This design was run with a modified .lib file in place of the original IHP SG13G2 PDK's. Gate delays, capacitances and power were changed (see the excerpt below), so these are not the results of the original IHP SG13G2. The PDK's .lef, .gds and wire RC files are unchanged.

===== src/rtl/ddr_ring_sched.sv =====
// ddr_ring_sched: schedules S2MM (write) and MM2S (read) datamover commands
// over a ring of fixed-size DDR chunks, with one outstanding command total.
// Optional build macro RING_SCHED_TAG_CHECK_EN: when defined, a status whose
// tag field [3:0] differs from the outstanding command's tag is an error.
module ddr_ring_sched #(
    parameter int unsigned CHUNK_BYTES = 4096,
    parameter int unsigned RING_CHUNKS = 16,
    parameter logic [31:0] BASE_ADDR   = 32'h0000_0000
) (
    input  logic        clk,
    input  logic        reset_n,
    input  logic        enable,
    input  logic        rd_req,
    output logic [71:0] S_AXIS_S2MM_CMD_tdata,
    output logic        S_AXIS_S2MM_CMD_tvalid,
    input  logic        S_AXIS_S2MM_CMD_tready,
    input  logic [7:0]  M_AXIS_S2MM_STS_tdata,
    input  logic        M_AXIS_S2MM_STS_tvalid,
    output logic        M_AXIS_S2MM_STS_tready,
    output logic [71:0] S_AXIS_MM2S_CMD_tdata,
    output logic        S_AXIS_MM2S_CMD_tvalid,
    input  logic        S_AXIS_MM2S_CMD_tready,
    input  logic [7:0]  M_AXIS_MM2S_STS_tdata,
    input  logic        M_AXIS_MM2S_STS_tvalid,
    output logic        M_AXIS_MM2S_STS_tready,
    output logic [8:0]  fill,
    output logic        full,
    output logic        err
);

    localparam int unsigned PW      = $clog2(RING_CHUNKS);
    localparam logic [8:0]  RING_N  = 9'(RING_CHUNKS);
    localparam logic [31:0] CHUNK32 = 32'(CHUNK_BYTES);

    typedef enum logic [2:0] {
        IDLE, ISSUE_WR, WAIT_WR, ISSUE_RD, WAIT_RD, ERROR
    } state_e;

    state_e         state_q, state_d;
    logic [PW-1:0]  wr_ptr_q, wr_ptr_d, rd_ptr_q, rd_ptr_d;
    logic [8:0]     fill_q, fill_d;
    logic [3:0]     tag_q, tag_d;
    logic           rd_pend_q, rd_pend_d;
    logic           err_q, err_d;
    logic           last_wr_q, last_wr_d;
    logic [71:0]    cmd_q, cmd_d;

    logic wr_pending, rd_pending, grant_wr, grant_rd;
    logic wr_cmd_hs, rd_cmd_hs, wr_sts_hs, rd_sts_hs;
    logic wr_sts_good, rd_sts_good, tag_ok_wr, tag_ok_rd;

    // Command word: fixed BTT, INCR, EOF; address from ring pointer; tag on top.
    function automatic logic [71:0] mk_cmd(input logic [PW-1:0] ptr, input logic [3:0] tag);
        logic [31:0] addr;
        addr = BASE_ADDR + ({{(32-PW){1'b0}}, ptr} * CHUNK32);
        return {4'h0, tag, addr, 1'b0, 1'b1, 6'h00, 1'b1, 23'(CHUNK_BYTES)};
    endfunction

`ifdef RING_SCHED_TAG_CHECK_EN
    assign tag_ok_wr = (M_AXIS_S2MM_STS_tdata[3:0] == cmd_q[67:64]);
    assign tag_ok_rd = (M_AXIS_MM2S_STS_tdata[3:0] == cmd_q[67:64]);
`else
    // Tag field is ignored in this build.
    logic unused_sts_tags;
    assign unused_sts_tags = ^{M_AXIS_S2MM_STS_tdata[3:0], M_AXIS_MM2S_STS_tdata[3:0]};
    assign tag_ok_wr = 1'b1;
    assign tag_ok_rd = 1'b1;
`endif

    assign full        = (fill_q == RING_N);
    assign fill        = fill_q;
    assign err         = err_q;
    assign wr_pending  = enable && !full;
    assign rd_pending  = rd_pend_q && (fill_q != 9'd0);
    // Round robin: on contention the direction not granted last wins.
    assign grant_wr    = wr_pending && (!rd_pending || !last_wr_q);
    assign grant_rd    = rd_pending && (!wr_pending ||  last_wr_q);
    assign wr_cmd_hs   = (state_q == ISSUE_WR) && S_AXIS_S2MM_CMD_tready;
    assign rd_cmd_hs   = (state_q == ISSUE_RD) && S_AXIS_MM2S_CMD_tready;
    assign wr_sts_hs   = (state_q == WAIT_WR)  && M_AXIS_S2MM_STS_tvalid;
    assign rd_sts_hs   = (state_q == WAIT_RD)  && M_AXIS_MM2S_STS_tvalid;
    assign wr_sts_good = M_AXIS_S2MM_STS_tdata[7] && (M_AXIS_S2MM_STS_tdata[6:4] == 3'b000) && tag_ok_wr;
    assign rd_sts_good = M_AXIS_MM2S_STS_tdata[7] && (M_AXIS_MM2S_STS_tdata[6:4] == 3'b000) && tag_ok_rd;

    // FSM state register; reset drops any in-flight command.
    always_ff @(posedge clk or negedge reset_n) begin
        if (!reset_n) state_q <= IDLE;
        else          state_q <= state_d;
    end

    // FSM next-state logic.
    always_comb begin
        state_d = state_q;
        unique case (state_q)
            IDLE:     if (grant_wr) state_d = ISSUE_WR;
                      else if (grant_rd) state_d = ISSUE_RD;
            ISSUE_WR: if (wr_cmd_hs) state_d = WAIT_WR;
            WAIT_WR:  if (wr_sts_hs) state_d = wr_sts_good ? IDLE : ERROR;
            ISSUE_RD: if (rd_cmd_hs) state_d = WAIT_RD;
            WAIT_RD:  if (rd_sts_hs) state_d = rd_sts_good ? IDLE : ERROR;
            ERROR:    state_d = ERROR;
            default:  state_d = IDLE;
        endcase
    end

    // FSM outputs: handshake strobes decoded from state only.
    always_comb begin
        S_AXIS_S2MM_CMD_tvalid = (state_q == ISSUE_WR);
        S_AXIS_MM2S_CMD_tvalid = (state_q == ISSUE_RD);
        M_AXIS_S2MM_STS_tready = (state_q == WAIT_WR);
        M_AXIS_MM2S_STS_tready = (state_q == WAIT_RD);
        S_AXIS_S2MM_CMD_tdata  = cmd_q;
        S_AXIS_MM2S_CMD_tdata  = cmd_q;
    end

    // Ring bookkeeping: pointers, fill, tag, pending read, error, command latch.
    always_comb begin
        wr_ptr_d  = wr_ptr_q;
        rd_ptr_d  = rd_ptr_q;
        fill_d    = fill_q;
        tag_d     = tag_q;
        rd_pend_d = rd_pend_q;
        err_d     = err_q;
        last_wr_d = last_wr_q;
        cmd_d     = cmd_q;
        if (state_q == IDLE && (grant_wr || grant_rd)) begin
            cmd_d     = mk_cmd(grant_wr ? wr_ptr_q : rd_ptr_q, tag_q);
            last_wr_d = grant_wr;
        end
        if (wr_cmd_hs || rd_cmd_hs) tag_d = tag_q + 4'd1;
        if (rd_cmd_hs)   rd_pend_d = 1'b0;
        else if (rd_req) rd_pend_d = 1'b1;
        if (wr_sts_hs && wr_sts_good && fill_q != RING_N) begin
            wr_ptr_d = wr_ptr_q + 1'b1;
            fill_d   = fill_q + 9'd1;
        end
        if (rd_sts_hs && rd_sts_good && fill_q != 9'd0) begin
            rd_ptr_d = rd_ptr_q + 1'b1;
            fill_d   = fill_q - 9'd1;
        end
        if ((wr_sts_hs && !wr_sts_good) || (rd_sts_hs && !rd_sts_good)) err_d = 1'b1;
    end

    // Bookkeeping registers.
    always_ff @(posedge clk or negedge reset_n) begin
        if (!reset_n) begin
            wr_ptr_q  <= '0;
            rd_ptr_q  <= '0;
            fill_q    <= '0;
            tag_q     <= '0;
            rd_pend_q <= 1'b0;
            err_q     <= 1'b0;
            last_wr_q <= 1'b0;
            cmd_q     <= '0;
        end else begin
            wr_ptr_q  <= wr_ptr_d;
            rd_ptr_q  <= rd_ptr_d;
            fill_q    <= fill_d;
            tag_q     <= tag_d;
            rd_pend_q <= rd_pend_d;
            err_q     <= err_d;
            last_wr_q <= last_wr_d;
            cmd_q     <= cmd_d;
        end
    end

endmodule


===== config.mk =====
export PLATFORM = ihp-sg13g2
export DESIGN_NAME = ddr_ring_sched
export DESIGN_NICKNAME = d
export VERILOG_FILES = /design/src/rtl/ddr_ring_sched.sv
export SDC_FILE = /design/constraint.sdc
export NUM_CORES = 1
export LEC_CHECK = 0
export ABC_AREA = 1
export BUFFER_PORTS_ARGS = -buffer_cell sg13g2_buf_2
export CAP_MARGIN = 20
export CORE_UTILIZATION = 42
export CTS_CLUSTER_SIZE = 8
export DETAILED_ROUTE_END_ITERATION = 6
export GPL_TIMING_DRIVEN = 0
export LIB_FILES = /design/modified/sg13g2_stdcell_typ_1p20V_25C.lib
export PLACE_DENSITY = 0.77
export SLEW_MARGIN = 10
export SYNTH_ARGS = -nofsm -noshare
export SYNTH_HDL_FRONTEND = slang
export SYNTH_SLANG_ARGS = --single-unit

===== constraint.sdc =====
create_clock -name clk -period 5.7 [get_ports clk]
set_input_delay 0.57 -clock clk [delete_from_list [all_inputs] [get_ports clk]]
set_output_delay 0.57 -clock clk [all_outputs]
set_load 0.02 [all_outputs]

===== ihp-sg13g2_excerpts/config.mk =====
# Excerpt of ihp-sg13g2/config.mk
# A value set with ?= is a default, which the design's own settings replace.
export DONT_USE_CELLS += \
sg13g2_lgcp_1 \
sg13g2_sighold \
sg13g2_slgcp_1 \
sg13g2_dfrbp_2
export MIN_ROUTING_LAYER    ?= Metal2
export MAX_ROUTING_LAYER    ?= Metal5

===== ihp-sg13g2_excerpts/tech.lef =====
# Excerpt of ihp-sg13g2/lef/sg13g2_tech.lef
LAYER Metal1
  TYPE ROUTING ;
  DIRECTION HORIZONTAL ;
  PITCH 0.42 ;
  WIDTH 0.16 ;
END Metal1
LAYER Metal2
  TYPE ROUTING ;
  DIRECTION VERTICAL ;
  PITCH 0.48 ;
  WIDTH 0.20 ;
END Metal2
LAYER Metal3
  TYPE ROUTING ;
  DIRECTION HORIZONTAL ;
  PITCH 0.42 ;
  WIDTH 0.20 ;
END Metal3
LAYER Metal4
  TYPE ROUTING ;
  DIRECTION VERTICAL ;
  PITCH 0.48 ;
  WIDTH 0.20 ;
END Metal4
LAYER Metal5
  TYPE ROUTING ;
  DIRECTION HORIZONTAL ;
  PITCH 0.42 ;
  WIDTH 0.20 ;
END Metal5
# Excerpt of ihp-sg13g2/lef/sg13g2_stdcell.lef
SITE CoreSite
  CLASS CORE ;
  SIZE 0.48 BY 3.78 ;
END CoreSite

===== ihp-sg13g2_excerpts/setRC.tcl =====
# Excerpt of ihp-sg13g2/setRC.tcl
# kohm/um and pF/um, for estimates until the routed wires are extracted.
set_layer_rc -layer Metal2 -resistance 2.53519E-03 -capacitance 1.69121E-04
set_layer_rc -layer Metal3 -resistance 1.54329E-03 -capacitance 1.82832E-04
set_layer_rc -layer Metal4 -resistance 6.31424E-04 -capacitance 1.66454E-04
set_layer_rc -layer Metal5 -resistance 6.84051E-04 -capacitance 8.57431E-05
set_wire_rc -signal -resistance 2.07259E-03 -capacitance 1.73072E-04
set_wire_rc -clock -resistance 2.48603E-03 -capacitance 1.44812E-04

===== ihp-sg13g2_excerpts/modified/cells.lib =====
/* modified .lib: these are not the original PDK's values */
/* Excerpt of the modified library that the flow read. Cells: for some kinds of gate, the type with
   the most total area after synthesis of run 1. It also covers part of the worst setup path after
   synthesis of run 1. Delay tables are given for some arcs of that path, cut to the rows and
   columns near its slews and loads. The other tables are samples, cut to their first index points.
   Other cells, attributes and tables are omitted. */
/* /design/modified/sg13g2_stdcell_typ_1p20V_25C.lib (modified) */
library (sg13g2_stdcell_typ_1p20V_25C) {
  delay_model : table_lookup;
  capacitive_load_unit (1,pf);
  leakage_power_unit : "1pW";
  time_unit : "1ns";
  voltage_unit : "1V";
  nom_voltage : 1.2;
  power_lut_template (POWER_7x7ds1) {
    variable_1 : input_transition_time;
    variable_2 : total_output_net_capacitance;
  }
  lu_table_template (TIMING_DELAY_7x7ds1) {
    variable_1 : input_net_transition;
    variable_2 : total_output_net_capacitance;
  }
  power_lut_template (passive_POWER_7x1ds1) {
    variable_1 : input_transition_time;
  }
  cell (sg13g2_a21oi_1) {
    area : 9.072;
    cell_leakage_power : 177.439;
    pin (Y) {
      direction : "output";
      function : "!((A1*A2)+B1)";
      max_capacitance : 0.3;
      timing () {
        related_pin : "A1";
        timing_sense : negative_unate;
        timing_type : combinational;
        cell_rise (TIMING_DELAY_7x7ds1) {
          index_1 ("0.0186, 0.0966");
          index_2 ("0.001, 0.0234, 0.039");
          values ( \
            "0.0520703, 0.19836, 0.298297", \
            "0.0806391, 0.23439, 0.334797" \
          );
        }
      }
    }
    pin (A1) {
      direction : "input";
      capacitance : 0.00337559;
      rise_capacitance : 0.00334423;
      fall_capacitance : 0.00340695;
    }
    pin (A2) {
      direction : "input";
      capacitance : 0.00341543;
      rise_capacitance : 0.00346732;
      fall_capacitance : 0.00336354;
    }
    pin (B1) {
      direction : "input";
      capacitance : 0.00322368;
      rise_capacitance : 0.00330266;
      fall_capacitance : 0.00314472;
    }
  }
  cell (sg13g2_and2_1) {
    area : 9.072;
    cell_leakage_power : 290.357;
    pin (X) {
      direction : "output";
      function : "(A*B)";
      max_capacitance : 0.3;
      timing () {
        related_pin : "A";
        timing_sense : positive_unate;
        timing_type : combinational;
        cell_rise (TIMING_DELAY_7x7ds1) {
          index_1 ("0.0186, 0.0966, 0.174");
          index_2 ("0.001, 0.0234");
          values ( \
            "0.102098, 0.208026", \
            "0.15167, 0.259097", \
            "0.184201, 0.2929" \
          );
        }
      }
    }
    pin (A) {
      direction : "input";
      capacitance : 0.00239001;
      rise_capacitance : 0.00239171;
      fall_capacitance : 0.0023883;
    }
    pin (B) {
      direction : "input";
      capacitance : 0.00238395;
      rise_capacitance : 0.00243413;
      fall_capacitance : 0.00233378;
    }
  }
  cell (sg13g2_buf_1) {
    area : 7.2576;
    cell_leakage_power : 281.308;
    pin (X) {
      direction : "output";
      function : "A";
      max_capacitance : 0.3;
      timing () {
        related_pin : "A";
        timing_sense : positive_unate;
        timing_type : combinational;
        cell_rise (TIMING_DELAY_7x7ds1) {
          index_1 ("0.0186, 0.0966, 0.174");
          index_2 ("0.001, 0.0234, 0.039");
          values ( \
            "0.0889646, 0.206414, 0.284415", \
            "0.148524, 0.267118, 0.345246", \
            "0.185781, 0.305694, 0.383674" \
          );
        }
      }
      internal_power () {
        related_pin : "A";
        rise_power (POWER_7x7ds1) {
          index_1 ("0.0186, 0.0966");
          index_2 ("0.001, 0.0234, 0.039");
          values ( \
            "0.00811448, 0.00869668, 0.00868172", \
            "0.00772913, 0.00820634, 0.00831539" \
          );
        }
      }
    }
    pin (A) {
      direction : "input";
      capacitance : 0.00248973;
      rise_capacitance : 0.002522;
      fall_capacitance : 0.00245746;
    }
  }
  cell (sg13g2_dfrbpq_1) {
    area : 48.9888;
    cell_leakage_power : 867.877;
    pin (Q) {
      direction : "output";
      function : "IQ";
      max_capacitance : 0.3;
      timing () {
        related_pin : "CLK";
        timing_sense : non_unate;
        timing_type : rising_edge;
        cell_rise (TIMING_DELAY_7x7ds1) {
          index_1 ("0.0186, 0.0966");
          index_2 ("0.001, 0.0234, 0.039");
          values ( \
            "0.178196, 0.252574, 0.301954", \
            "0.221027, 0.29606, 0.345573" \
          );
        }
      }
    }
    pin (CLK) {
      direction : "input";
      capacitance : 0.00401604;
      rise_capacitance : 0.00430556;
      fall_capacitance : 0.00367826;
      internal_power () {
        rise_power (passive_POWER_7x1ds1) {
          index_1 ("0.0186, 0.0966, 0.174");
          values ( \
            "0.0106049, 0.0102341, 0.0102594" \
          );
        }
      }
    }
    pin (D) {
      direction : "input";
      capacitance : 0.00205845;
      rise_capacitance : 0.00204382;
      fall_capacitance : 0.00207309;
    }
    pin (RESET_B) {
      direction : "input";
      capacitance : 0.00737566;
      rise_capacitance : 0.00739006;
      fall_capacitance : 0.00736365;
    }
    ff (IQ,IQN) {
      clear : "RESET_B'";
      clocked_on : "CLK";
      next_state : "D";
    }
  }
  cell (sg13g2_inv_1) {
    area : 5.4432;
    cell_leakage_power : 123.486;
    pin (Y) {
      direction : "output";
      function : "!(A)";
      max_capacitance : 0.3;
    }
    pin (A) {
      direction : "input";
      capacitance : 0.00378503;
      rise_capacitance : 0.00385334;
      fall_capacitance : 0.00371674;
    }
  }
  cell (sg13g2_inv_2) {
    area : 7.2576;
    pin (Y) {
      direction : "output";
      function : "!(A)";
      max_capacitance : 0.6;
      timing () {
        related_pin : "A";
        timing_sense : negative_unate;
        timing_type : combinational;
        cell_fall (TIMING_DELAY_7x7ds1) {
          index_1 ("0.0186, 0.0966");
          index_2 ("0.001, 0.0468, 0.078");
          values ( \
            "0.0290687, 0.1204, 0.178342", \
            "0.0574864, 0.196978, 0.260467" \
          );
        }
      }
    }
    pin (A) {
      direction : "input";
      capacitance : 0.00749084;
      rise_capacitance : 0.00762485;
      fall_capacitance : 0.00735682;
    }
  }
  cell (sg13g2_mux2_1) {
    area : 18.144;
    cell_leakage_power : 354.728;
    pin (X) {
      direction : "output";
      function : "(!S*A0)+(S*A1)";
      max_capacitance : 0.3;
      timing () {
        related_pin : "A0";
        timing_sense : positive_unate;
        timing_type : combinational;
        cell_rise (TIMING_DELAY_7x7ds1) {
          index_1 ("0.0186, 0.0966, 0.174");
          index_2 ("0.001, 0.0234");
          values ( \
            "0.149304, 0.282764", \
            "0.216419, 0.350508", \
            "0.26209, 0.397866" \
          );
        }
      }
    }
    pin (A0) {
      direction : "input";
      capacitance : 0.00322544;
      rise_capacitance : 0.00327469;
      fall_capacitance : 0.00317617;
    }
    pin (A1) {
      direction : "input";
      capacitance : 0.00334615;
      rise_capacitance : 0.0033952;
      fall_capacitance : 0.00329709;
    }
    pin (S) {
      direction : "input";
      capacitance : 0.00585836;
      rise_capacitance : 0.00591204;
      fall_capacitance : 0.00580467;
    }
  }
  cell (sg13g2_nand2_1) {
    area : 7.2576;
    cell_leakage_power : 134.868;
    pin (Y) {
      direction : "output";
      function : "!(A*B)";
      max_capacitance : 0.3;
    }
    pin (A) {
      direction : "input";
      capacitance : 0.00380943;
      rise_capacitance : 0.00386448;
      fall_capacitance : 0.00375437;
    }
    pin (B) {
      direction : "input";
      capacitance : 0.00393112;
      rise_capacitance : 0.00408676;
      fall_capacitance : 0.00377546;
    }
  }
  cell (sg13g2_nand2_2) {
    area : 10.8864;
    pin (Y) {
      direction : "output";
      function : "!(A*B)";
      max_capacitance : 0.6;
      timing () {
        related_pin : "B";
        timing_sense : negative_unate;
        timing_type : combinational;
        cell_fall (TIMING_DELAY_7x7ds1) {
          index_1 ("0.174, 0.3294");
          index_2 ("0.001, 0.0468, 0.078");
          values ( \
            "0.137916, 0.393321, 0.530314", \
            "0.170504, 0.494327, 0.647765" \
          );
        }
      }
    }
    pin (A) {
      direction : "input";
      capacitance : 0.00738094;
      rise_capacitance : 0.00750317;
      fall_capacitance : 0.00725872;
    }
    pin (B) {
      direction : "input";
      capacitance : 0.00754133;
      rise_capacitance : 0.00785705;
      fall_capacitance : 0.00722561;
    }
  }
  cell (sg13g2_nor2_1) {
    area : 7.2576;
    cell_leakage_power : 176.627;
    pin (Y) {
      direction : "output";
      function : "!(A+B)";
      max_capacitance : 0.3;
      timing () {
        related_pin : "B";
        timing_sense : negative_unate;
        timing_type : combinational;
        cell_fall (TIMING_DELAY_7x7ds1) {
          index_1 ("0.0966, 0.174, 0.3294");
          index_2 ("0.001, 0.0234");
          values ( \
            "0.0462203, 0.128166", \
            "0.0583617, 0.164948", \
            "0.07369, 0.219948" \
          );
        }
      }
      internal_power () {
        related_pin : "B";
        rise_power (POWER_7x7ds1) {
          index_1 ("0.0186, 0.0966");
          index_2 ("0.001, 0.0234");
          values ( \
            "0.00309172, 0.00367", \
            "0.00297626, 0.00331942" \
          );
        }
      }
    }
    pin (A) {
      direction : "input";
      capacitance : 0.00285824;
      rise_capacitance : 0.00283145;
      fall_capacitance : 0.00288503;
    }
    pin (B) {
      direction : "input";
      capacitance : 0.00274392;
      rise_capacitance : 0.0028132;
      fall_capacitance : 0.00267462;
    }
  }
  cell (sg13g2_nor2_2) {
    area : 10.8864;
    pin (Y) {
      direction : "output";
      function : "!(A+B)";
      max_capacitance : 0.3;
      timing () {
        related_pin : "B";
        timing_sense : negative_unate;
        timing_type : combinational;
        cell_fall (TIMING_DELAY_7x7ds1) {
          index_1 ("0.0186, 0.0966, 0.174");
          index_2 ("0.001, 0.0234");
          values ( \
            "0.0211401, 0.0509431", \
            "0.0413376, 0.0931433", \
            "0.0519825, 0.120764" \
          );
        }
      }
    }
    pin (A) {
      direction : "input";
      capacitance : 0.00545512;
      rise_capacitance : 0.00541214;
      fall_capacitance : 0.0054981;
    }
    pin (B) {
      direction : "input";
      capacitance : 0.00526806;
      rise_capacitance : 0.00540605;
      fall_capacitance : 0.00513006;
    }
  }
  cell (sg13g2_o21ai_1) {
    area : 9.072;
    cell_leakage_power : 187.427;
    pin (Y) {
      direction : "output";
      function : "!((A1+A2)*B1)";
      max_capacitance : 0.3;
      timing () {
        related_pin : "A1";
        timing_sense : negative_unate;
        timing_type : combinational;
        cell_rise (TIMING_DELAY_7x7ds1) {
          index_1 ("0.0186, 0.0966");
          index_2 ("0.001, 0.0234");
          values ( \
            "0.0761993, 0.254935", \
            "0.108697, 0.291876" \
          );
        }
      }
    }
    pin (A1) {
      direction : "input";
      capacitance : 0.00465274;
      rise_capacitance : 0.00478057;
      fall_capacitance : 0.00452491;
    }
    pin (A2) {
      direction : "input";
      capacitance : 0.00461003;
      rise_capacitance : 0.00486801;
      fall_capacitance : 0.00435205;
    }
    pin (B1) {
      direction : "input";
      capacitance : 0.00442929;
      rise_capacitance : 0.00455348;
      fall_capacitance : 0.0043051;
    }
  }
  cell (sg13g2_tielo) {
    area : 7.2576;
    cell_leakage_power : 73.467;
    pin (L_LO) {
      direction : "output";
      function : "0";
    }
  }
  cell (sg13g2_xnor2_1) {
    area : 14.5152;
    cell_leakage_power : 257.092;
    pin (Y) {
      direction : "output";
      function : "!(A^B)";
      max_capacitance : 0.3;
      timing () {
        related_pin : "A";
        timing_sense : non_unate;
        timing_type : combinational;
        cell_rise (TIMING_DELAY_7x7ds1) {
          index_1 ("0.0186, 0.0966, 0.174");
          index_2 ("0.001, 0.0234, 0.039");
          values ( \
            "0.0957371, 0.32809, 0.486371", \
            "0.144211, 0.384706, 0.543627", \
            "0.174323, 0.433606, 0.5939" \
          );
        }
      }
    }
    pin (A) {
      direction : "input";
      capacitance : 0.00640884;
      rise_capacitance : 0.00644668;
      fall_capacitance : 0.006371;
    }
    pin (B) {
      direction : "input";
      capacitance : 0.00580067;
      rise_capacitance : 0.00582496;
      fall_capacitance : 0.00577639;
    }
  }
}

The following results are with the modified .lib, not the original.
# Word-level counts from Yosys, hierarchy flattened
# Index checks and enable logic that the tools add are counted.
[word_totals]
inputBits = 24
regBits = 38
word_cells = 75
output_inout_bits = 159
[op_classes]
n_addsub = 5
reduce_logical = 35
mux = 14
eq_ne = 12
[op_table]
columns = ["cell", "count"]
rows = [
  ["two-way mux 3 bit", 8],
  ["two-way mux 9 bit", 2],
  ["case mux 3 bit (6 select lines)", 1],
  ["logical AND 1 bit", 17],
  ["adder 4 x 1 -> 4 bit, second input constant", 3],
  ["adder 9 x 1 -> 9 bit, second input constant", 1],
  ["== test 9 x 5 -> 1 bit, second input constant", 1],
  ["logical NOT 3 bit", 3],
  ["inequality test 9 x 5 -> 1 bit, second input constant", 1],
  ["nonzero test 9 bit", 1],
  ["subtractor 9 x 1 -> 9 bit, second input constant", 1],
  ["inequality test 2 x 1 -> 1 bit, second input constant", 4],
  ["== test 3 x 2 -> 1 bit, second input constant", 2],
  ["== test 3 bit, second input constant", 2],
  ["logical NOT 1 bit", 6],
  ["logical OR 1 bit", 5],
  ["AND reduction 5 bit", 1],
  ["two-way mux 4 bit", 1],
  ["nonzero test 2 bit", 2],
  ["== test 3 x 1 -> 1 bit, second input constant", 1],
  ["inequality test 3 bit, second input constant", 1],
  ["two-way mux 1 bit", 2],
]

# Logic depth before layout (Yosys ltp)
# Gate-level depths: netlist of run 1.
[logic_depth]
word_depth = 9
ltp_mapped = 18
ltp_nobuf = 18

# Worst setup path before layout of run 1
# No wires, ideal clock.
[synth_path]
path_type = "input-to-reg"
startpoint = "input port M_AXIS_MM2S_STS_tdata[6]"
endpoint = "register fill_q[8] (netlist: fill[8])"
slack_ns = 3.451
setup_time_ns = 0.140
arrival_time_ns = 2.109
cell_stages = 16
required_ns = 5.560
path_cell_list = "nor4_2 > nand2_2 > nor2_2 > nor2_1 > nor2_2 > inv_2 > nor3_1 > nor2_2 > nor3_2 > nor2b_2 > nor2_2 > nor2_2 > nor2_1 > nor2b_1 > nor2_1 > inv_1"
[synth_via]
elab_chain_cells = 5
elab_cells_between_ends = 6
cone_classes = "mux: 1; reduce/logical: 5"
[synth_rtl]
columns = ["element", "line_no", "rtl"]
rows = [
  ["start: declaration", "23", "input logic [7:0] M_AXIS_MM2S_STS_tdata,"],
  ["logical NOT 3 bit (*)", "83", "assign rd_sts_good = M_AXIS_MM2S_STS_tdata[7] && (M_AXIS_MM2S_STS_tdata[6:4] == 3'b000) && tag_ok_rd;"],
  ["logical AND 1 bit (*)", "83", ""],
  ["logical AND 1 bit (*) (2 in a row)", "137", "if (rd_sts_hs && rd_sts_good && fill_q != 9'd0) begin"],
  ["two-way mux 9 bit or nonzero test 2 bit (tied branches)", "-", ""],
  ["end signal: assignment", "158", "fill_q <= fill_d;"],
  ["end: declaration", "41", "logic [8:0] fill_q, fill_d;"],
]
# Mark *: on every way between the ends. The rest lies on a longest branch, timed or not.
# A chain may end at the register's enable or synchronous reset.

# Final worst setup path of run 1
[layout_path]
startpoint = "register fill_q[2] (netlist: fill[2])"
endpoint = "register fill_q[8] (netlist: fill[8])"
[layout_via]
elab_chain_cells = 3
elab_cells_between_ends = 9
cone_classes = "add/sub: 2; eq/ne: 1; mux: 2; reduce/logical: 4"
[layout_rtl]
columns = ["element", "line_no", "rtl"]
rows = [
  ["adder 9 x 1 -> 9 bit, or another cell as far along", "135", "fill_d = fill_q + 9'd1;"],
  ["two-way mux 9 bit, or another cell as far along", "133", "if (wr_sts_hs && wr_sts_good && fill_q != RING_N) begin"],
  ["two-way mux 9 bit or nonzero test 2 bit (tied branches)", "-", ""],
]
# Parallel ways exist; a longest one is shown, timed or not. The select of a mux whose other input is x is not followed.

# The excerpt's cells in the synthesized netlist of run 1
[synth_cell_usage]
columns = ["cell", "count", "area_um2"]
rows = [
  ["dfrbpq_1", 36, 1763.6],
  ["buf_1", 136, 987.0],
  ["nor2_1", 68, 493.5],
  ["inv_1", 59, 321.1],
  ["xnor2_1", 17, 246.8],
  ["a21oi_1", 23, 208.7],
  ["nor2_2", 9, 98.0],
  ["nand2_1", 5, 36.3],
  ["o21ai_1", 4, 36.3],
  ["mux2_1", 1, 18.1],
  ["inv_2", 2, 14.5],
  ["nand2_2", 1, 10.9],
  ["and2_1", 1, 9.1],
  ["tielo", 1, 7.3],
  ["types not in the excerpt (8)", 43, 451.8],
  ["total", 406, 4702.9],
]

# Cell delays on the worst setup path before layout of run 1
# No wires, ideal clock.
[synth_path_start]
path_type = "input-to-reg"
input_arrival_ns = 0.5700
[synth_path_arcs]
columns = ["cell", "pins", "edge_in_out", "input_transition_ns", "load_cap_pF", "arc_delay_ns"]
rows = [
  ["nor4_2", "A -> Y", "fall -> rise", 0.0000, 0.0161, 0.2092],
  ["nand2_2", "B -> Y", "rise -> fall", 0.2072, 0.0105, 0.2006],
  ["nor2_2", "B -> Y", "fall -> rise", 0.1318, 0.0456, 0.2292],
  ["nor2_1", "B -> Y", "rise -> fall", 0.2254, 0.0055, 0.0875],
  ["nor2_2", "A -> Y", "fall -> rise", 0.0641, 0.0141, 0.1011],
  ["inv_2", "A -> Y", "rise -> fall", 0.0840, 0.0057, 0.0664],
  ["nor3_1", "A -> Y", "fall -> rise", 0.0442, 0.0054, 0.1331],
  ["nor2_2", "B -> Y", "rise -> fall", 0.1204, 0.0108, 0.0697],
  ["nor3_2", "C -> Y", "fall -> rise", 0.0465, 0.0055, 0.0803],
  ["nor2b_2", "A -> Y", "rise -> fall", 0.0821, 0.0140, 0.0620],
  ["nor2_2", "B -> Y", "fall -> rise", 0.0439, 0.0054, 0.0556],
  ["nor2_2", "B -> Y", "rise -> fall", 0.0520, 0.0053, 0.0374],
  ["nor2_1", "B -> Y", "fall -> rise", 0.0343, 0.0028, 0.0546],
  ["nor2b_1", "A -> Y", "rise -> fall", 0.0529, 0.0027, 0.0384],
  ["nor2_1", "B -> Y", "fall -> rise", 0.0269, 0.0038, 0.0588],
  ["inv_1", "A -> Y", "rise -> fall", 0.0572, 0.0021, 0.0551],
]
[synth_path_end]
arrival_time_ns = 2.1091
required_ns = 5.5597
slack_ns = 3.4506

The following results are with the modified .lib, not the original.
==> out/metrics.yaml, run 1 <==
n_tap_cell: 0
yosysWarnings: 1
diodes: 0
ys_seq_area_share_pct: 37.5
hold_ws_ns: 0.378
seqPwrFrac_pct: 42.4
holdPathStages: 2
synth.cell_area_mm2: 0.00470
grt_pass1_wl_um: 16000
drc_errors: 0
clock_path_buffers: 2
hp-class: "flop to flop"
seqCellArea_mm2: 0.00176
ir_worst_vdd_uv: 1960
setup_viol: 0
synth_seq_cells: 36
path_cells: "nor2_1, nand2_1, nor3_2, nor2_2, buf_1, inv_4, buf_1, nor2b_2, nor2_2, inv_2, nor3_1, nor2_2, nor3_2, nor2b_2, a21oi_1, nor2_1, nor2b_1, nor2_1, inv_1"
crit_fanout: 8
numClockSinks: 36
final_common_cell: "buf_1"
power.leakage_nw: 433
hold_violations: 0
power_switching_share_pct: 33.5
core-area_mm2: 0.0107
drv_fanout: 0
synth.top_cell.area_share_pct: 37.5
routedWlPerCell_um: 17.7
setup.worst_path.end_class: "flop"
synth.largest_area_cell: "dfrbpq_1"
finalClockSkew_ns: 0.00582
cts_max_level: 3
worst-slew-pin-transition_ns: 0.574
nFillCells: 665
die_h_um: 141
antenna_found_initial: 0
slowest_stage: "buf_1"
worst_setup_path_start_kind: "flop"
syn_inst: 406
dr.pass1.iters: 4
clock_latency_ns: 0.46
cts_hold_buffers: 0
grt_max_degree: 9
stdcell_count: 602
layout_common_cells: "buf_1, tielo, nor2_1, inv_1, buf_2"
routabilityCongestion: 0.595
cp.arrival_ns: 3.21
cp.required_ns: 6.04
regToRegStartpoint: "fill[2]$_DFFE_PN0P_"
cts_tree: "built"
drt_iter0_drc: 77
synthDistinctLibCells: 22
die_w_um: 141
io_pins: 183
cts_root_buf: "buf_4"
p_clk_share_pct: 16.4
drv_cap: 0
tns_ns: 0
relSlewSlack_pct: 77.1
max_freq_ghz: 0.348
slew_violations: 0
power_density_mw_per_mm2: 185
cts_inserted_buffers: 9
wl_um: 10600
cts_post_setup_buffers_inserted: 0
post_synth_main_area_contributors: "dfrbpq_1, buf_1, nor2_1"
track_usage_pct: 7.20
hpwl_um: 9240
vias_per_cell: 3.92
ff2ff_path_depth: 19
final.period_utilization_pct: 50.4
first_global_vias: 2418
post-place-cells: 589
avgSynthCellArea_um2: 11.6
critical_path_class: "flop to flop"
period_needed_ns: 2.87
die-area_mm2: 0.0198
io_buffer_count: 52
initial_core_util_pct: 43.8
comb_power_share_pct: 41.2
area_growth_pct: 34.3
multi_input_area_mm2: 0.00159
min_from: "S_AXIS_MM2S_CMD_tdata[64]$_DFFE_PN0P_"
rows: 27
rsz0062_at_grt: "false"
worstSetupStartpoint: "fill[2]$_DFFE_PN0P_"
ant_nets: 0
p_int_mw: 0.774
cts.clk_slew.worst_paths_ns: 0.09
cts_resized: 0
status: "complete, no violations"
gr-total-overflow: 0
nNetsFinal: 624
p_sw_mw: 0.390
drive_gt1_share_pct: 14.3
num_vias: 2358
slowest_delay_ns: 0.37
## logic make-up after synthesis
group	synth area share, %
flip-flops	37.5
XOR/XNOR	5.25
buffers and inverters	28.6
other	0.154
AO/OA/AOI/OAI	5.21
AND/OR/NAND/NOR	22.9
multiplexers	0.386
## power groups by stage
| stage | Clock, mW | Sequential (mW) | Combinational [mW] |
|---|---|---|---|
| 6_report | 0.191 | 0.494 | 0.480 |
| 3_3_place_gp | 0 | 0.499 | 0.460 |
| 5_1_grt | 0.205 | 0.502 | 0.529 |
| 4_1_cts | 0.194 | 0.494 | 0.477 |
| 3_5_place_dp | 0 | 0.502 | 0.474 |
| 2_1_floorplan | 0 | 0.519 | 0.308 |
## registers in the layout (all words and copies together), names as in the netlist
register and cells:
S_AXIS_MM2S_CMD_tdata 9, fill 9, rd_ptr_q 4, tag_q 4, wr_ptr_q 4, state_q 3
err 1, last_wr_q 1, rd_pend_q 1
## Yosys cell counts, drive strengths merged
library cell / number
a21oi: 23
tielo: 1
inv: 63
o21ai: 4
xnor2: 17
nor2: 77
and2: 1
nor2b: 15
nand3: 1
dfrbpq: 36
nand2: 6
buf: 136
mux2: 1
nor3: 21
nor4: 4
## path summary, 6_finish.rpt
kind | to | slack [ns]
hold / removal | S_AXIS_MM2S_CMD_tdata[64]$_DFFE_PN0P_ | 0.38
min in group asynchronous | tag_q[3]$_DFFE_PN0P_ | 0.65
setup reg to reg | fill[8]$_DFFE_PN0P_ | 2.83
hold reg to reg | S_AXIS_MM2S_CMD_tdata[64]$_DFFE_PN0P_ | 0.38
max in group asynchronous | S_AXIS_MM2S_CMD_tdata[67]$_DFFE_PN0P_ | 3.08
setup / recovery | fill[8]$_DFFE_PN0P_ | 2.83
## per-layer routing
| metal | share of wire (%) | up-vias | global-route usage, % | wire [µm] |
|---|---|---|---|---|
| Metal1 | - | 1395 | - | - |
| Metal2 | 58 | 924 | 19.2 | 6170 |
| Metal3 | 40 | 37 | 10.6 | 4300 |
| Metal4 | 1.5 | 2 | 0 | 155 |
| Metal5 | 0.18 | - | 0 | 19 |
## area by class of cell
class	instances	area share, %
Buffer	136	15.6
Inverter	63	5.66
Multi-Input combinational cell	170	25.1
Sequential cell	36	27.9
Timing Repair Buffer	62	8.62
Clock buffer	13	2.99
Tie cell	122	14.0
## critical path, delay by kind of cell, from the launching register on
kind,cells,cell delay (ns)
compound gates,1,0.12
buf+inv,5,0.95
flops,1,0.28
simple gates,13,1.40
## stage by stage
stage / utilization [%] / instance area [µm²] / power, mW / setup WS [ns]
2_1_floorplan: - / 5580 / 0.827 / 3.45
4_1_cts: 58.9 / 6310 / 1.17 / 2.85
3_5_place_dp: 57.1 / 6130 / 0.976 / 2.51
6_report: 58.9 / 6310 / 1.17 / 2.83
3_3_place_gp: 56.4 / 6050 / 0.959 / 3.06
5_1_grt: 58.9 / 6310 / 1.24 / 2.49
Note: power is estimated with default switching activity, not from simulation.
==> run 2, diff against run 1 <==
Settings changed: ABC_AREA 1 to 0, CORE_UTILIZATION 42 to 41, PLACE_DENSITY 0.77 to 0.78.
Clock period 5.7 ns to 2.5 ns, I/O delays scaled along.
The following results are with the modified .lib, not the original.
==> run 2 against run 1 <==
Effect of this change: core utilization up 0.23 points; clock skew rose by 0.0046 ns; worst hold slack worse by 0.35 ns; total power rose by 120%; via count grew 6.6%; die area is 2.4% higher; combinational power up 130%; critical path type is now flop to primary output; largest cell class is now buffers.
==> out/metrics.yaml, run 2 <==
status: "complete, no violations"
cts.clk_slew.worst_paths_ns: 0.09
worst_setup_path_start_kind: "flop"
area_growth_pct: 41.3
path_cells: "buf_16, nor4_2, nand3_1, buf_1, inv_2, buf_8"
synth.top_cell.area_share_pct: 37.2
post-place-cells: 548
ant_nets: 0
worst-slew-pin-transition_ns: 0.534
crit_fanout: 5
die_h_um: 142
post_synth_main_area_contributors: "dfrbpq_1, buf_1, mux2_1"
p_sw_mw: 0.801
gr-total-overflow: 0
cp.arrival_ns: 2.11
setup_viol: 0
synthDistinctLibCells: 33
power.leakage_nw: 473
clock_path_buffers: 2
drive_gt1_share_pct: 16.2
multi_input_area_mm2: 0.00188
tns_ns: 0
first_global_vias: 2632
cts_tree: "built"
period_needed_ns: 2.36
drv_cap: 0
grt_max_degree: 9
final_common_cell: "buf_1"
synth_seq_cells: 36
synth.cell_area_mm2: 0.00474
setup.worst_path.end_class: "primary output"
antenna_found_initial: 0
track_usage_pct: 7.90
stdcell_count: 579
slew_violations: 0
drc_errors: 0
wl_um: 12100
seqCellArea_mm2: 0.00177
grt_pass1_wl_um: 17800
slowest_delay_ns: 0.38
io_pins: 183
r2r_slack_ns: 0.15
cts_inserted_buffers: 9
max_freq_ghz: 0.423
io_buffer_count: 52
cts_root_buf: "buf_4"
hold_violations: 0
cts_max_level: 3
drt_iter0_drc: 114
nFillCells: 668
rows: 28
hpwl_um: 10000
comb_power_share_pct: 42.3
cp.required_ns: 2.25
drv_fanout: 0
slowest_stage: "nand3_1"
routedWlPerCell_um: 20.8
synth.top_cells.by_count: "buf_1, dfrbpq_1, nor2_1"
hp-class: "input port to flop"
die_w_um: 142
ys_seq_area_share_pct: 37.2
rsz0062_at_grt: "true"
num_vias: 2514
layout_common_cells: "buf_1, tielo, buf_2, dfrbpq_1, nor2_1"
ys.flop_type: "dfrbpq_1"
final.period_utilization_pct: 94.6
vias_per_cell: 4.34
p_int_mw: 1.77
relSlewSlack_pct: 78.7
synth.largest_area_cell: "dfrbpq_1"
numClockSinks: 36
routabilityCongestion: 0.597
nNetsFinal: 601
p_clk_share_pct: 16.9
dr.pass1.iters: 4
critical_path_class: "flop to primary output"
die-area_mm2: 0.0203
seqPwrFrac_pct: 40.9
finalClockSkew_ns: 0.0104
syn_inst: 358
ir_worst_vdd_uv: 8760
clock_latency_ns: 0.47
power_switching_share_pct: 31.1
power_density_mw_per_mm2: 384
core-area_mm2: 0.0113
avgSynthCellArea_um2: 13.2
initial_core_util_pct: 41.8
yosysWarnings: 1
diodes: 0
synth_most_common_cell: "buf_1"
n_tap_cell: 0
## run 2: area by class of cell
cell class / count / share of cell area [%]
Buffer: 143 / 15.6
Clock buffer: 13 / 2.82
Inverter: 7 / 0.596
Multi-Input combinational cell: 169 / 28.0
Sequential cell: 36 / 26.5
Tie cell: 122 / 13.2
Timing Repair Buffer: 89 / 13.3
## run 2: stage by stage
step | setup slack (ns) | utilization, % | power, mW | hold slack [ns] | cell area (µm²)
finish | 0.136 | 59.1 | 2.57 | 0.0319 | 6690
global route | -0.0241 | 59.1 | 2.70 | -0.0000259 | 6690
global placement | -0.0807 | 53.7 | 1.97 | 0.351 | 6090
detailed placement | -0.492 | 54.8 | 2.02 | 0.373 | 6210
floorplan | 0.0955 | - | 1.73 | 0.336 | 5620
CTS | 0.00516 | 57.5 | 2.47 | 0.0122 | 6520
## run 2: kinds of logic (layout without fill, tap and decap cells)
kind of cell,count (synthesis),after routing,share of synthesized area [%]
other,1,122,0.153
DFF,36,36,37.2
AOI/OAI and AO/OA,39,39,8.35
and+or+nand+nor,99,99,20.1
muxes,14,14,5.36
xor gates and xnor gates,17,17,5.21
buffers and inverters,152,252,23.6
## run 2: worst max-delay path, delay by kind of cell, from the launching register on
family,cells,cell delay [ns]
flops,1,0.26
simple gates,2,0.65
buf+inv,4,0.74
## run 2: worst paths after layout
check                                       start                                     to  cells after the start
max                           fill[1]$_DFFE_PN0P_                                   full                      6
min                                        rd_req                  rd_pend_q$_DFFE_PN0P_                      3
max reg2reg                state_q[2]$_DFFE_PN0P_                    fill[8]$_DFFE_PN0P_                     10
min reg2reg                  tag_q[3]$_DFFE_PN0P_                   tag_q[3]$_DFFE_PN0P_                      1
max in group asynchronous                 reset_n  S_AXIS_MM2S_CMD_tdata[64]$_DFFE_PN0P_                      3
min in group asynchronous                 reset_n                wr_ptr_q[1]$_DFFE_PN0P_                      2
## run 2: timing repair
action / 4_1_cts / 5_1_grt
setup buffers: 8 / 11
pin swaps: 4 / 5
hold buffers: 0 / 1
hold endpoints to repair: 0 / 1
setup endpoints to repair: 21 / 20
gates resized for setup: 15 / 18
## run 2: power by group through the flow
stage / registers [mW] / logic, mW / clock network [mW]
floorplan: 1.09 / 0.640 / 0
global placement: 1.07 / 0.894 / 0
detailed placement: 1.06 / 0.962 / 0
CTS: 1.04 / 0.993 / 0.438
global route: 1.07 / 1.16 / 0.469
finish: 1.05 / 1.09 / 0.434
## run 2: routing by layer
metal   global-route usage (%)  wire (µm)  vias to the layer above  part of all wire [%]
Metal5                       0          0                        -                     0
Metal4                  0.0922        233                        0                   1.9
Metal3                    12.7       5460                       48                    45
Metal2                    19.6       6350                     1059                    53
Metal1                       -          -                     1407                     -
==> run 3, diff against run 2 <==
Settings changed: RECOVER_POWER set to 100.
The following results are with the modified .lib, not the original.
==> run 3 against run 2 <==
Effect of this change: register-to-register slack about the same; sequential share of layout area grew 0.23 points; count of clock-buffer cells in the layout stayed put; die area is the same; largest cell class is now multi-input combinational cells.
==> out/metrics.yaml, run 3 (synthesis results as in run 2) <==
status: "complete, no violations"
cp.arrival_ns: 2.10
die_h_um: 142
max_freq_ghz: 0.425
drv_cap: 0
power.leakage_nw: 470
rows: 28
regToRegStartpoint: "state_q[1]$_DFFE_PN0P_"
core-area_mm2: 0.0113
layout_common_cells: "buf_1, tielo, dfrbpq_1, buf_2, nor2_1"
numClockSinks: 36
wl_um: 12000
vias_per_cell: 4.35
worst-slew-pin-transition_ns: 0.544
cp.required_ns: 2.25
setup_viol: 0
hold_violations: 0
p_sw_mw: 0.795
n_tap_cell: 0
antenna_found_initial: 0
diodes: 0
first_global_vias: 2632
pre_cts_ws_ns: -0.492
cts_max_level: 3
power_density_mw_per_mm2: 382
routedWlPerCell_um: 20.8
power_switching_share_pct: 31.4
grt_pass1_wl_um: 17800
die-area_mm2: 0.0203
min_from: "rd_req"
area_growth_pct: 40.1
finalClockSkew_ns: 0.00910
tns_ns: 0
placed_area_mm2: 0.00621
gr-total-overflow: 0
ir_worst_vdd_uv: 9070
period_needed_ns: 2.35
ant_nets: 0
ff2ff_path_depth: 8
holdPathStages: 3
dr.pass1.iters: 4
stdcell_count: 579
critical_path_class: "flop to primary output"
drv_fanout: 0
p_int_mw: 1.74
post-place-cells: 548
crit_fanout: 5
num_vias: 2518
seqPwrFrac_pct: 41.5
cts_root_buf: "buf_4"
track_usage_pct: 7.90
whs_endpoint: "rd_pend_q$_DFFE_PN0P_"
drt_iter0_drc: 112
die_w_um: 142
cts_inserted_buffers: 9
rsz0062_at_grt: "true"
clock_latency_ns: 0.46
drc_errors: 0
r2r_slack_ns: 0.15
reg2reg_to: "wr_ptr_q[2]$_DFFE_PN0P_"
final.period_utilization_pct: 94.1
slew_violations: 0
p_clk_share_pct: 17.1
io_buffer_count: 52
grt_max_degree: 9
relSlewSlack_pct: 78.3
nFillCells: 679
clock_path_buffers: 2
setup_ws_ns: 0.149
final_common_cell: "buf_1"
initial_core_util_pct: 41.8
nNetsFinal: 601
comb_power_share_pct: 41.4
worst_setup_path_start_kind: "flop"
cts.clk_slew.worst_paths_ns: 0.09
hold_ws_ns: 0.0311
io_pins: 183
hp-class: "input port to flop"
hpwl_um: 10000
cts_tree: "built"
fin_area_mm2: 0.00664
drive_gt1_share_pct: 10.7
setup.worst_path.end_class: "primary output"
routabilityCongestion: 0.597
-- run 3: changes by cell type in the layout (fill, tap and decap cells not counted) --
cell | before | now
buf_2 | 58 | 26
buf_1 | 165 | 197
-- run 3: power by group through the flow --
| stage | logic, mW | registers, mW | clock network (mW) |
|---|---|---|---|
| CTS | 0.993 | 1.04 | 0.438 |
| floorplan | 0.640 | 1.09 | 0 |
| detailed placement | 0.962 | 1.06 | 0 |
| global route | 1.13 | 1.07 | 0.469 |
| finish | 1.05 | 1.05 | 0.433 |
| global placement | 0.894 | 1.07 | 0 |
-- run 3: worst max-delay path: stages, from the launching register on --
cell	delay, ns
dfrbpq_2	0.26
buf_16	0.15
nor4_2	0.27
nand3_1	0.37
buf_1	0.27
inv_2	0.12
buf_8	0.19
-- run 3: repair_timing --
item / in CTS / in global routing
cloned: 0 / 0
setup endpoints to repair: 21 / 20
gates resized for setup: 15 / 18
hold buffers: 0 / 1
setup buffers: 8 / 11
pin swaps: 4 / 5
hold endpoints to repair: 0 / 1
-- run 3: worst max-delay path by stage --
stage	from	to
floorplan	fill[1]$_DFFE_PN0P_	S_AXIS_MM2S_CMD_tdata[44]$_DFFE_PN0P_
global placement	fill[1]$_DFFE_PN0P_	S_AXIS_MM2S_CMD_tdata[44]$_DFFE_PN0P_
detailed placement	fill[1]$_DFFE_PN0P_	wr_ptr_q[2]$_DFFE_PN0P_
CTS	fill[3]$_DFFE_PN0P_	full
global route	fill[1]$_DFFE_PN0P_	full
finish	fill[1]$_DFFE_PN0P_	full
-- run 3: layout make-up --
type	instances	area [µm²]	share of cell area, %
Multi-Input combinational cell	169	1880	28.3
Tie cell	122	885	13.3
Clock buffer	13	189	2.84
Inverter	7	39.9	0.602
Buffer	143	1040	15.7
Sequential cell	36	1770	26.7
Timing Repair Buffer	89	831	12.5
-- run 3: per-layer routing --
layer,global-route usage (%),wire [µm],up-vias
Metal1,-,-,1405
Metal2,19.6,6270,1041
Metal3,12.7,5400,69
Metal4,0.0922,336,3
Metal5,0,16,-
-- run 3: stage by stage --
stage                     total power [mW]  utilization, %
after floorplan                       1.73               -
after global placement                1.97            53.7
after detailed placement              2.02            54.8
after CTS                             2.47            57.5
after global routing                  2.67            58.6
final                                 2.54            58.6
